`src/rtl/mux8_scan_ctrl.sv`:
```
// Sequencer that walks the select lines of an external 8x1 mux and collects one bit per channel.
// Each channel gets SETTLE cycles of settling and then one sampling cycle.
//
// state    | meaning
// ---------+---------------------------------------------------------------
// S_IDLE   | waiting for start; sel held at 0
// S_SETTLE | sel is stable and the mux output settles; cnt counts up to SETTLE-1
// S_SAMPLE | mux_y is captured into shd[sel]; then advance sel or finish
// S_DONE   | one-cycle done pulse; data_out already carries the new result

module mux8_scan_ctrl #(
    parameter int unsigned SETTLE = 2
) (
    input  logic       clk,
    input  logic       rst,
    input  logic       start,
    input  logic       mux_y,
    output logic [2:0] sel,
    output logic       busy,
    output logic [7:0] data_out,
    output logic       done
);

    typedef enum logic [1:0] {
        S_IDLE   = 2'd0,
        S_SETTLE = 2'd1,
        S_SAMPLE = 2'd2,
        S_DONE   = 2'd3
    } state_t;

    localparam logic [3:0] CNT_LAST = 4'(SETTLE - 1);
    localparam logic [2:0] SEL_LAST = 3'd7;

    state_t     state;
    logic [3:0] cnt;
    logic [7:0] shd;
    logic [7:0] shd_next;

    // The last channel's bit must reach data_out on the same edge as shd.
    always_comb begin
        shd_next      = shd;
        shd_next[sel] = mux_y;
    end

    always_ff @(posedge clk or posedge rst) begin
        if (rst) begin
            state    <= S_IDLE;
            sel      <= 3'd0;
            cnt      <= 4'd0;
            shd      <= 8'd0;
            data_out <= 8'd0;
            busy     <= 1'b0;
            done     <= 1'b0;
        end else begin
            case (state)
                S_IDLE: begin
                    done <= 1'b0;
                    sel  <= 3'd0;
                    if (start) begin
                        state <= S_SETTLE;
                        cnt   <= 4'd0;
                        shd   <= 8'd0;
                        busy  <= 1'b1;
                    end
                end
                S_SETTLE: begin
                    cnt <= cnt + 4'd1;
                    if (cnt == CNT_LAST) begin
                        state <= S_SAMPLE;
                    end
                end
                S_SAMPLE: begin
                    shd <= shd_next;
                    if (sel == SEL_LAST) begin
                        state    <= S_DONE;
                        data_out <= shd_next;
                        busy     <= 1'b0;
                        done     <= 1'b1;
                    end else begin
                        state <= S_SETTLE;
                        sel   <= sel + 3'd1;
                        cnt   <= 4'd0;
                    end
                end
                S_DONE: begin
                    state <= S_IDLE;
                    done  <= 1'b0;
                    sel   <= 3'd0;
                end
                default: begin
                    state <= S_IDLE;
                    sel   <= 3'd0;
                    busy  <= 1'b0;
                    done  <= 1'b0;
                end
            endcase
        end
    end

endmodule

```
`config.mk`:
```
export PLATFORM = asap7
export DESIGN_NAME = mux8_scan_ctrl
export DESIGN_NICKNAME = d
export VERILOG_FILES = /design/src/rtl/mux8_scan_ctrl.sv
export SDC_FILE = /design/constraint.sdc
export NUM_CORES = 1
export LEC_CHECK = 0
export BUFFER_PORTS_ARGS = -buffer_cell BUFx2_ASAP7_75t_R
export CORE_ASPECT_RATIO = 1.4
export CORE_MARGIN = 1.5
export CORE_UTILIZATION = 45
export CORNER = TC
export DETAILED_ROUTE_END_ITERATION = 6
export PLACE_DENSITY = 0.64
export SYNTH_ARGS = -nofsm -noshare
export SYNTH_HDL_FRONTEND = slang
export SYNTH_SLANG_ARGS = --single-unit
```
`constraint.sdc`:
```
# times in ps, capacitances in fF
create_clock -name clk -period 250 [get_ports clk]
set_input_delay 25 -clock clk [delete_from_list [all_inputs] [get_ports clk]]
set_output_delay 25 -clock clk [all_outputs]
set_load 10 [all_outputs]
```
==> results.md, run 1 <==
- Outcome: finished, final reports clean
- Tightest Hold Check Type: in2reg
- Final worst slack: approximately 11 ps
- Max_slew headroom: 75.2%
- Power Density: 16400 nW/µm²
- Diode count: 0
- Hold WS: roughly 11 ps
- IO Port Bufs: 16
- Hold Fails Final Rpt: 0
- Total core area: 44.8 µm²
- Syn Area/Cell: 0.139 µm²
- Min Clock Period, post-route: between 200 and 250 ps
- Global placement routability congestion: roughly 0.52
- Post-DR vias/cell: around 5.7
- Post-synth top flop: DFFASRHQNx1
- Reg2reg setup slack: 22 ps
- Simple-gate share of the synthesized area: 17.3%
- Chip Height: roughly 11 µm
- Routed wire length: 371 µm
- Max Buffers Root-to-Sink: 2
- CP Capture Type: output port
- Setup violations, final: 0
- WP data required: 225 ps
- Initial Util: between 40% and 50%
- Final setup TNS: 0 ps
- First-pass GRT wire length: between 600 and 700 µm
- Synth cell types: 26
- Total track usage: slightly below 5%
- Sequential cell area fraction in the yosys report: a little under half
- FP Rows: 29
- Synth cell count leaders: DFFASRHQNx1, INVx1, AO21x1
- Share of cells above drive strength 1: between 20% and 30%
- CTS tree: built
- Max Cap Violations: 0
- Post-synthesis compound-gate area fraction: ~24%
- Warnings from Yosys: 1
- Clock transition at path regs: between 40 and 50 ps
- Vias in the first global route: 1353
- CP Data Arrival Time: roughly 210 ps
- Skew-Pair Late Insertion Delay: 51 ps
- CTS buffer count: 3
- Final ANT Viol Nets: 0
- Die area: ~97 µm²
- Top-count cell post-synth: DFFASRHQNx1
- # nets final: around 200
- Ys async rst share: 100%
- DR pass1 iterations: 2
- WL/cell: around 1.5 µm
- Worst Max-Slew Pin Slew: ~80 ps
- Max-slew violations: 0
- Root Buffer: BUFx2
- Adder-Cell Fraction of Synth Area: 0%
- Largest net degree at the start of global routing: 27
- Num ports: 17
- Largest family of logic cells by synthesized area: compound AO/OA/AOI/OAI gates
- RSZ-0062 raised after global routing: false
- Cell count after synthesis: 150
- WS Path Type: reg2out
- Via Count: 1448
- Setup crit start kind: flop
- Most used cell, CP: BUFx3
- XOR/XNOR Fraction of Synth Area: 0%
- Synthesized flop and latch total: 26
- Achievable Freq: 4.18 GHz
- Static Leak: around 17 nW
- Period Utilization, post-route: approximately 96%
- Worst VDD drop: 0.00857 V
- Iter 0 DRT Violations: 18
- Placed wire-length estimate: 285 µm
- Clock H-tree levels: 1
- Synth top area cells: DFFASRHQNx1, OA21x2, AO21x1
- Post-Syn Area: roughly 21 µm²
- Yosys top cell by area: DFFASRHQNx1
- Post-Place Setup Slack: ~26 ps
- CP max FO: 8
- P&R area growth vs syn: 20.4%
- Top cell type's share of synthesized area: 47.2%
- CP Cell Sequence: BUFx3 -> INVx1 -> BUFx3
- Remaining global-route overflow: 0
- Clock skew: approximately 5.5 ps
- Chip width: 8.75 µm
- Clock net sink count: 26
- DRC viols: 0
- Crit-path slowest cell: DFFASRHQNx1
- Core Util, Final: between 50% and 60%
- Slowest Stage Delay on Critical Path: ~69 ps
-- cell families (layout without fill, tap and decap cells) --
| group | Yosys count | in the layout |
|---|---|---|
| buffers and inverters | 36 | 58 |
| other | 1 | 26 |
| AND/OR/NAND/NOR | 40 | 40 |
| AO/OA/AOI/OAI | 47 | 47 |
| flip-flops | 26 | 26 |
-- final timing paths --
path / end / cells past startpoint / start
setup / recovery: sel[2] / 3 / sel[2]
min in group asynchronous: cnt[3] / 4 / rst
setup reg to reg: shd[4] / 4 / state[0]
max in group asynchronous: shd[0] / 4 / rst
hold / removal: cnt[3] / 4 / start
hold reg to reg: data_out[7] / 1 / data_out[7]
-- stage by stage --
step | std cells | power (mW) | cell area (µm²)
after floorplan | 175 | 0.335 | 22.0
after global placement | 249 | 0.360 | 24.6
after detailed placement | 249 | 0.362 | 24.6
after CTS | 255 | 0.414 | 25.1
after global routing | 255 | 0.429 | 25.1
final | 255 | 0.413 | 25.1
-- critical path, delay by kind of cell, from the launching register on --
family                 cells  cell delay, ps
buffers and inverters      3              92
flip-flops                 1              69
-- sequential cells by signal, indices dropped and copies added, names as in the netlist --
| register | cells |
|---|---|
| state | 2 |
| sel | 3 |
| done | 1 |
| data_out | 8 |
| shd | 7 |
| busy | 1 |
| cnt | 4 |
-- final cells by class --
type	instances	area (µm²)
clock buffer	3	0.219
fill	268	19.7
multi-input combinational	87	8.72
tap	58	1.69
inverter	26	1.18
tie	26	1.14
sequential	26	9.86
clock inverter	1	0.0729
timing repair buffer	28	2.25
-- report_power, final --
| group | total, mW | switching (mW) | leakage (nW) | internal, mW |
|---|---|---|---|---|
| registers | 0.143 | 0.0229 | 4.18 | 0.120 |
| clock network | 0.0521 | 0.0379 | 0.281 | 0.0143 |
| logic | 0.218 | 0.131 | 12.7 | 0.0861 |
-- routing by layer --
metal | part of all wire, % | routed length [µm] | global-route usage, %
M2 | 36 | 135 | 10.2
M3 | 54 | 202 | 10.6
M4 | 5.4 | 20 | 1.26
M5 | 3.5 | 13 | 1.71
M6 | 0 | 0 | 0
M7 | 0 | 0 | 0
-- cell usage in the layout (no fill, tap or decap), types with 2 or more instances in the layout --
master,count
NAND2x1,8
AO32x1,4
AND3x1,6
OA21x2,12
AO21x1,13
INVx2,3
INVx1,23
OAI21x1,3
BUFx2,19
AOI21x1,5
DFFASRHQNx1,26
TIEHIx1,26
NOR2x1,5
AND2x2,2
OR3x1,12
OR2x2,2
BUFx3,11
OAI22x1,5
AO22x1,3
OR4x1,3
-- what timing repair did --
action / CTS / global route
endpoints found under the hold margin: 27 / 0
setup buffers: 0 / 0
endpoints found under the setup margin: 1 / 2
hold buffers: 2 / 0
resized for setup: 1 / 3
gates cloned: 0 / 0
(Power assumes the default switching activity.)
==> run 2: changes to the inputs <==
Settings changed: CORE_ASPECT_RATIO 1.4 to default, CORE_MARGIN 1.5 to default, SLEW_MARGIN from default to 10.
==> run 2 against run 1 <==
Net effect: routed wire length is 2.2% lower; clock power is 1% higher; design area is 1.5% lower; worst setup slack worse by 0.76 ps; total power is 0.11% higher; non-clock buffer count is 1 lower; critical endpoint unchanged.
==> results.md, run 2 (same netlist as run 1, synthesis figures left out) <==
- Outcome: finished, final reports clean
- Switching share of power: 46.6% (+0.058 points)
- Reg-to-reg critical path startpoint: state[1]
- Internal Power: 0.220 mW (about the same)
- Post-Place Setup Slack: 24.7 ps (-1.70 ps)
- Non-Filler Instances: 244 (-4.3%)
- Core Util, Final: 56.6% (+0.52 points)
- Vias in the first global route: 1329 (-1.8%)
- Worst Max-Slew Pin Slew: 79.9 ps (+0.729 ps)
- FP Rows: 24 (-17%)
- Iter 0 DRT Violations: 23 (+5)
- Multi-input gate area: 8.72 µm² (unchanged)
- Max Cap Violations: 0 (unchanged)
- Max-slew violations: 0 (unchanged)
- Skew-Pair Late Insertion Delay: 51 ps (about the same)
- IO Port Bufs: 16 (unchanged)
- Largest Register: data_out
- Max Buffers Root-to-Sink: 2 (unchanged)
- Num ports: 17 (unchanged)
- Period Utilization, post-route: 96.1% (+0.30 points)
- # nets final: 201 (-0.50%)
- Via Count: 1454 (+0.41%)
- Top Registers: data_out: 8 flops, shd: 7 flops, cnt: 4 flops
- Worst VDD drop: 0.00481 V (-44%)
- Design area: 24.7 µm² (-1.5%)
- CP Capture Type: output port
- Final worst slack: 9.87 ps (-0.761 ps)
- Remaining global-route overflow: 0 (unchanged)
- Worst setup path startpoint: sel[2]
- Total core area: 43.7 µm² (-2.4%)
- First-pass GRT wire length: 630 µm (+0.48%)
- DRT M2 WL: 155 µm (+15%)
- CP max FO: 8 (unchanged)
- Chip width: 8.81 µm (+0.63%)
- WS Path Type: reg2out
- Setup violations, final: 0 (unchanged)
- Postcts setup bufs: 0 (unchanged)
- Hold Fails Final Rpt: 0 (unchanged)
- Power share of the clock group: 12.8% (+0.2 points)
- DR pass1 iterations: 2 (unchanged)
- CTS buffer count: 3 (unchanged)
- Switching pwr: 0.193 mW (+0.24%)
- Largest net degree at the start of global routing: 27 (unchanged)
- Clock H-tree levels: 1 (unchanged)
- Static Leak: 17.0 nW (-1.2%)
- Min Clock Period, post-route: 240 ps (+0.761 ps)
- Diode count: 0 (unchanged)
- Routed wire length: 363 µm (-2.2%)
- P&R area growth vs syn: 18.6%
- DP Area: 24.2 µm² (-1.5%)
- Max_slew headroom: 75.0% (-0.23 points)
- Hold WS: 10.2 ps (-0.650 ps)
- Gate power share: 53.3% (+0.6 points)
- Clock transition at path regs: 44 ps (-2 ps)
- M3 routed WL: 172 µm (-15%)
- Die area: 77.6 µm² (-20%)
- Filler Cells Inserted: 231 (-14%)
- Placed wire-length estimate: 268 µm (-5.8%)
- RSZ-0062 raised after global routing: false
- Sequential standard cell area: 9.86 µm² (unchanged)
- Achievable Freq: 4.16 GHz (-0.32%)
- DRC viols: 0 (unchanged)
- Total track usage: 6.27% (+1.4 points)
- M4 routed WL: 26 µm (+30%)
- CP Data Arrival Time: 215 ps (about the same)
- CTS tree: built
- Root Buffer: BUFx2
- Placed Cells: 238 (-4.4%)
- Total chip power: 0.413 mW (+0.11%)
- Flop pwr share: 33.9% (-0.8 points)
- Final ANT Viol Nets: 0 (unchanged)
- Initial Util: 47.7% (+1.1 points)
- Clock skew: 4.84 ps (-0.635 ps)
- Power Density: 16700 nW/µm² (+1.6%)
- Chip Height: 8.81 µm (-20%)
- Setup crit start kind: flop
- Share of cells above drive strength 1: 27.0% (-0.37 points)
- Tightest Hold Check Type: in2reg
- Clock net sink count: 26 (unchanged)
- Post-DR vias/cell: 5.96 (+4.9%)
- Global placement routability congestion: 0.495 (-5.1%)
- WL/cell: 1.49 µm (+2.3%)
- HP Start: start
- WP data required: 225 ps (about the same)
- Number of flip-flops in the largest register: 8 (unchanged)
- Final setup TNS: 0 ps (unchanged)
- Most frequent cells in the layout: DFFASRHQNx1, TIEHIx1, INVx1, BUFx2, AO21x1
[run 2: cell types whose count changed in the layout (fill, tap and decap cells not counted)]
cell and change:
BUFx3 -1
[run 2: cell type report]
type                            count  area share (%)
Sequential cell                    26            39.8
Multi-Input combinational cell     87            35.2
Timing Repair Buffer               27            8.72
Tap cell                           48            5.66
Inverter                           26            4.77
Tie cell                           26            4.60
Clock buffer                        3           0.884
Clock inverter                      1           0.295
[run 2: layer usage]
layer	vias up	global-route usage (%)	part of all wire [%]
M1	568	-	-
M2	811	15.0	43
M3	66	11.7	47
M4	9	1.76	7.2
M5	0	2.23	2.5
M6	0	0	0
M7	-	0	0
[run 2: power by group through the flow]
stage	clock network, mW	logic (mW)	registers, mW
finish	0.0527	0.220	0.140
global route	0.0573	0.232	0.142
CTS	0.0541	0.219	0.140
detailed placement	0	0.217	0.144
global placement	0	0.216	0.143
floorplan	0	0.194	0.141
[run 2: final timing paths]
path,to,slack (ps),depth (start not counted)
max,sel[2],10,3
min,cnt[3],10,4
max reg2reg,data_out[7],17,5
min reg2reg,data_out[7],57,1
max in group asynchronous,sel[1],210,4
min in group asynchronous,data_out[3],12,4
[run 2: critical path, cell delays in order (launching register included)]
cell	delay, ps
DFFASRHQNx1	69
BUFx3	30
INVx1	25
BUFx3	38
[run 2: what timing repair did]
action                                 in CTS  in global routing
resized for setup                           1                  3
setup endpoints to repair                   1                  2
endpoints found under the hold margin      27                  0
hold buffers                                2                  0
==> run 3: changes to the inputs <==
Settings changed: REMOVE_ABC_BUFFERS from default to 1.
Clock period 250 ps to 240 ps, I/O delays scaled along.
==> run 3 against run 2 <==
Net effect: flip-flop and latch count did not move; total power rose by 6.8%; non-clock buffer count did not move; global-route usage fell by 0.24 points; die area did not move; final cell count did not move; clock-buffer cell count rose by 1; via count fell by 1.2%; worst hold slack improved by 0.13 ps; design area rose by 0.47%; sequential share of layout area fell by 0.19 points; clock power rose by 23%; highest routed layer unchanged.
==> results.md, run 3 (same netlist as run 1, synthesis figures left out) <==
- Clock H-tree levels: 1 (unchanged)
- CP Data Arrival Time: 205 ps (-10 ps)
- Reg2reg setup slack: 13 ps (-4 ps)
- Share of cells above drive strength 1: 27.6% (+0.51 points)
- Filler Cells Inserted: 240 (+3.9%)
- DRC viols: 0 (unchanged)
- Max_slew headroom: 76.1% (+1.1 points)
- FP Rows: 24 (unchanged)
- Worst Max-Slew Pin Slew: 76.4 ps (-3.52 ps)
- Power Density: 17800 nW/µm² (+6.3%)
- # nets final: 201 (unchanged)
- Outcome: finished, final reports clean
- Root Buffer: BUFx2
- Period Utilization, post-route: 95.5%
- DP Area: 24.2 µm² (unchanged)
- Internal Power: 0.242 mW (+9.7%)
- Multi-input gate area: 8.73 µm² (+0.17%)
- Total chip power: 0.441 mW (+6.8%)
- Routed wire length: 358 µm (-1.4%)
- Chip width: 8.81 µm (unchanged)
- Hold WS: 10.4 ps (+0.129 ps)
- Number of flip-flops in the largest register: 8 (unchanged)
- CP max FO: 6 (-2)
- Sequential standard cell area: 9.86 µm² (unchanged)
- Clock net sink count: 26 (unchanged)
- Worst VDD drop: 0.00410 V (-15%)
- R2R cell count: 3 (-2)
- CTS tree: built
- Max Cap Violations: 0 (unchanged)
- Iter 0 DRT Violations: 38 (+65%)
- Largest net degree at the start of global routing: 27 (unchanged)
- Switching pwr: 0.199 mW (+3.5%)
- Via Count: 1436 (-1.2%)
- Post-Place Setup Slack: 8.76 ps (-16.0 ps)
- IO Port Bufs: 16 (unchanged)
- Skew-Pair Late Insertion Delay: 51 ps (about the same)
- Final ANT Viol Nets: 0 (unchanged)
- Initial Util: 47.7% (unchanged)
- Total track usage: 6.03% (-0.24 points)
- Max-slew violations: 0 (unchanged)
- Reg-to-reg critical path startpoint: sel[2]
- Chip Height: 8.81 µm (unchanged)
- Post-DR vias/cell: 5.89 (-1.2%)
- RSZ-0062 raised after global routing: false
- Clock skew: 6.07 ps (+1.23 ps)
- Setup violations, final: 0 (unchanged)
- Total core area: 43.7 µm² (unchanged)
- Final worst slack: 10.8 ps (+0.894 ps)
- Worst hold endpoint: shd[1]
- CP Capture Type: output port
- Min Clock Period, post-route: 229 ps
- Power share of the clock group: 14.7% (+1.9 points)
- Achievable Freq: ~4.4 GHz
- Vias in the first global route: 1324 (-0.38%)
- Max Buffers Root-to-Sink: 2 (unchanged)
- Switching share of power: 45.2% (-1.5 points)
- Design area: 24.9 µm² (+0.47%)
- Die area: 77.6 µm² (unchanged)
- CTS buffer count: 3 (unchanged)
- Most frequent cells in the layout: DFFASRHQNx1, TIEHIx1, INVx1, BUFx2, AO21x1
- WP data required: 216 ps (-9 ps)
- DR pass1 iterations: 2 (unchanged)
- Setup crit start kind: flop
- WS Path Type: reg2out
- Num ports: 17 (unchanged)
- Gate power share: 51.4% (-1.9 points)
- P&R area growth vs syn: 19.1%
- Tightest Hold Check Type: in2reg
- Flop pwr share: 33.9% (about the same)
- Core Util, Final: 56.8% (+0.27 points)
- Largest Register: data_out
- Top Registers: data_out: 8 flops, shd: 7 flops, cnt: 4 flops
- HP Start: mux_y
- Placed wire-length estimate: 267 µm (-0.56%)
- Static Leak: 17.2 nW (+1.3%)
- Remaining global-route overflow: 0 (unchanged)
- Reg-to-Reg End: data_out[6]
- Hold depth: 3 (-1)
- Global placement routability congestion: 0.486 (-1.8%)
- WL/cell: 1.47 µm (-1.4%)
- Diode count: 0 (unchanged)
- First-pass GRT wire length: 605 µm (-4.0%)
- Clock transition at path regs: 46 ps (about the same)
- Hold Fails Final Rpt: 0 (unchanged)
run 3: cell types whose count changed in the layout (fill, tap and decap cells not counted):
cell   change
INVx3      -1
OR4x1      -1
OR4x2      +1
BUFx8      +1
run 3: critical path: stages (launching register included):
cell         delay, ps
DFFASRHQNx1         78
INVx1               30
BUFx2               46
run 3: what timing repair did:
action	in CTS	in global routing
endpoints found under the setup margin	1	8
gates resized for setup	3	2
hold buffers	2	0
setup buffers	0	0
hold endpoints to repair	27	0
run 3: area by class of cell:
cell class	instances	area share [%]
sequential	26	39.6
tap	48	5.63
timing repair buffer	27	8.68
inverter	26	4.75
multi-input combinational	87	35.1
clock buffer	4	1.58
tie	26	4.57
run 3: worst max path at each step:
stage,startpoint,endpoint,cells past startpoint
floorplan,state[0],shd[0],4
global placement,state[1],data_out[0],3
detailed placement,state[1],data_out[6],3
CTS,sel[2],data_out[6],3
global route,sel[2],sel[2],2
finish,sel[2],sel[2],2
run 3: per-layer routing:
metal	global-route usage, %	part of all wire [%]	routed length, µm	vias up
M1	-	-	-	568
M2	15.4	42	150	798
M3	10.7	47	168	61
M4	1.92	8.9	32	9
M5	1.61	1.7	6	0
M6	0	0	0	0
M7	0	0	0	-
run 3: power groups by stage:
stage | sequential [mW] | combinational (mW) | clock, mW
after global placement | 0.153 | 0.221 | 0
after global routing | 0.151 | 0.236 | 0.0697
after CTS | 0.149 | 0.227 | 0.0656
after detailed placement | 0.153 | 0.223 | 0
after floorplan | 0.163 | 0.165 | 0
final | 0.150 | 0.227 | 0.0649
run 3: per-stage QoR:
| step | instances | setup TNS [ps] |
|---|---|---|
| final | 244 | 0 |
| after detailed placement | 238 | 0 |
| after global routing | 244 | 0 |
| after global placement | 238 | 0 |
| after CTS | 244 | 0 |
| after floorplan | 165 | -206 |
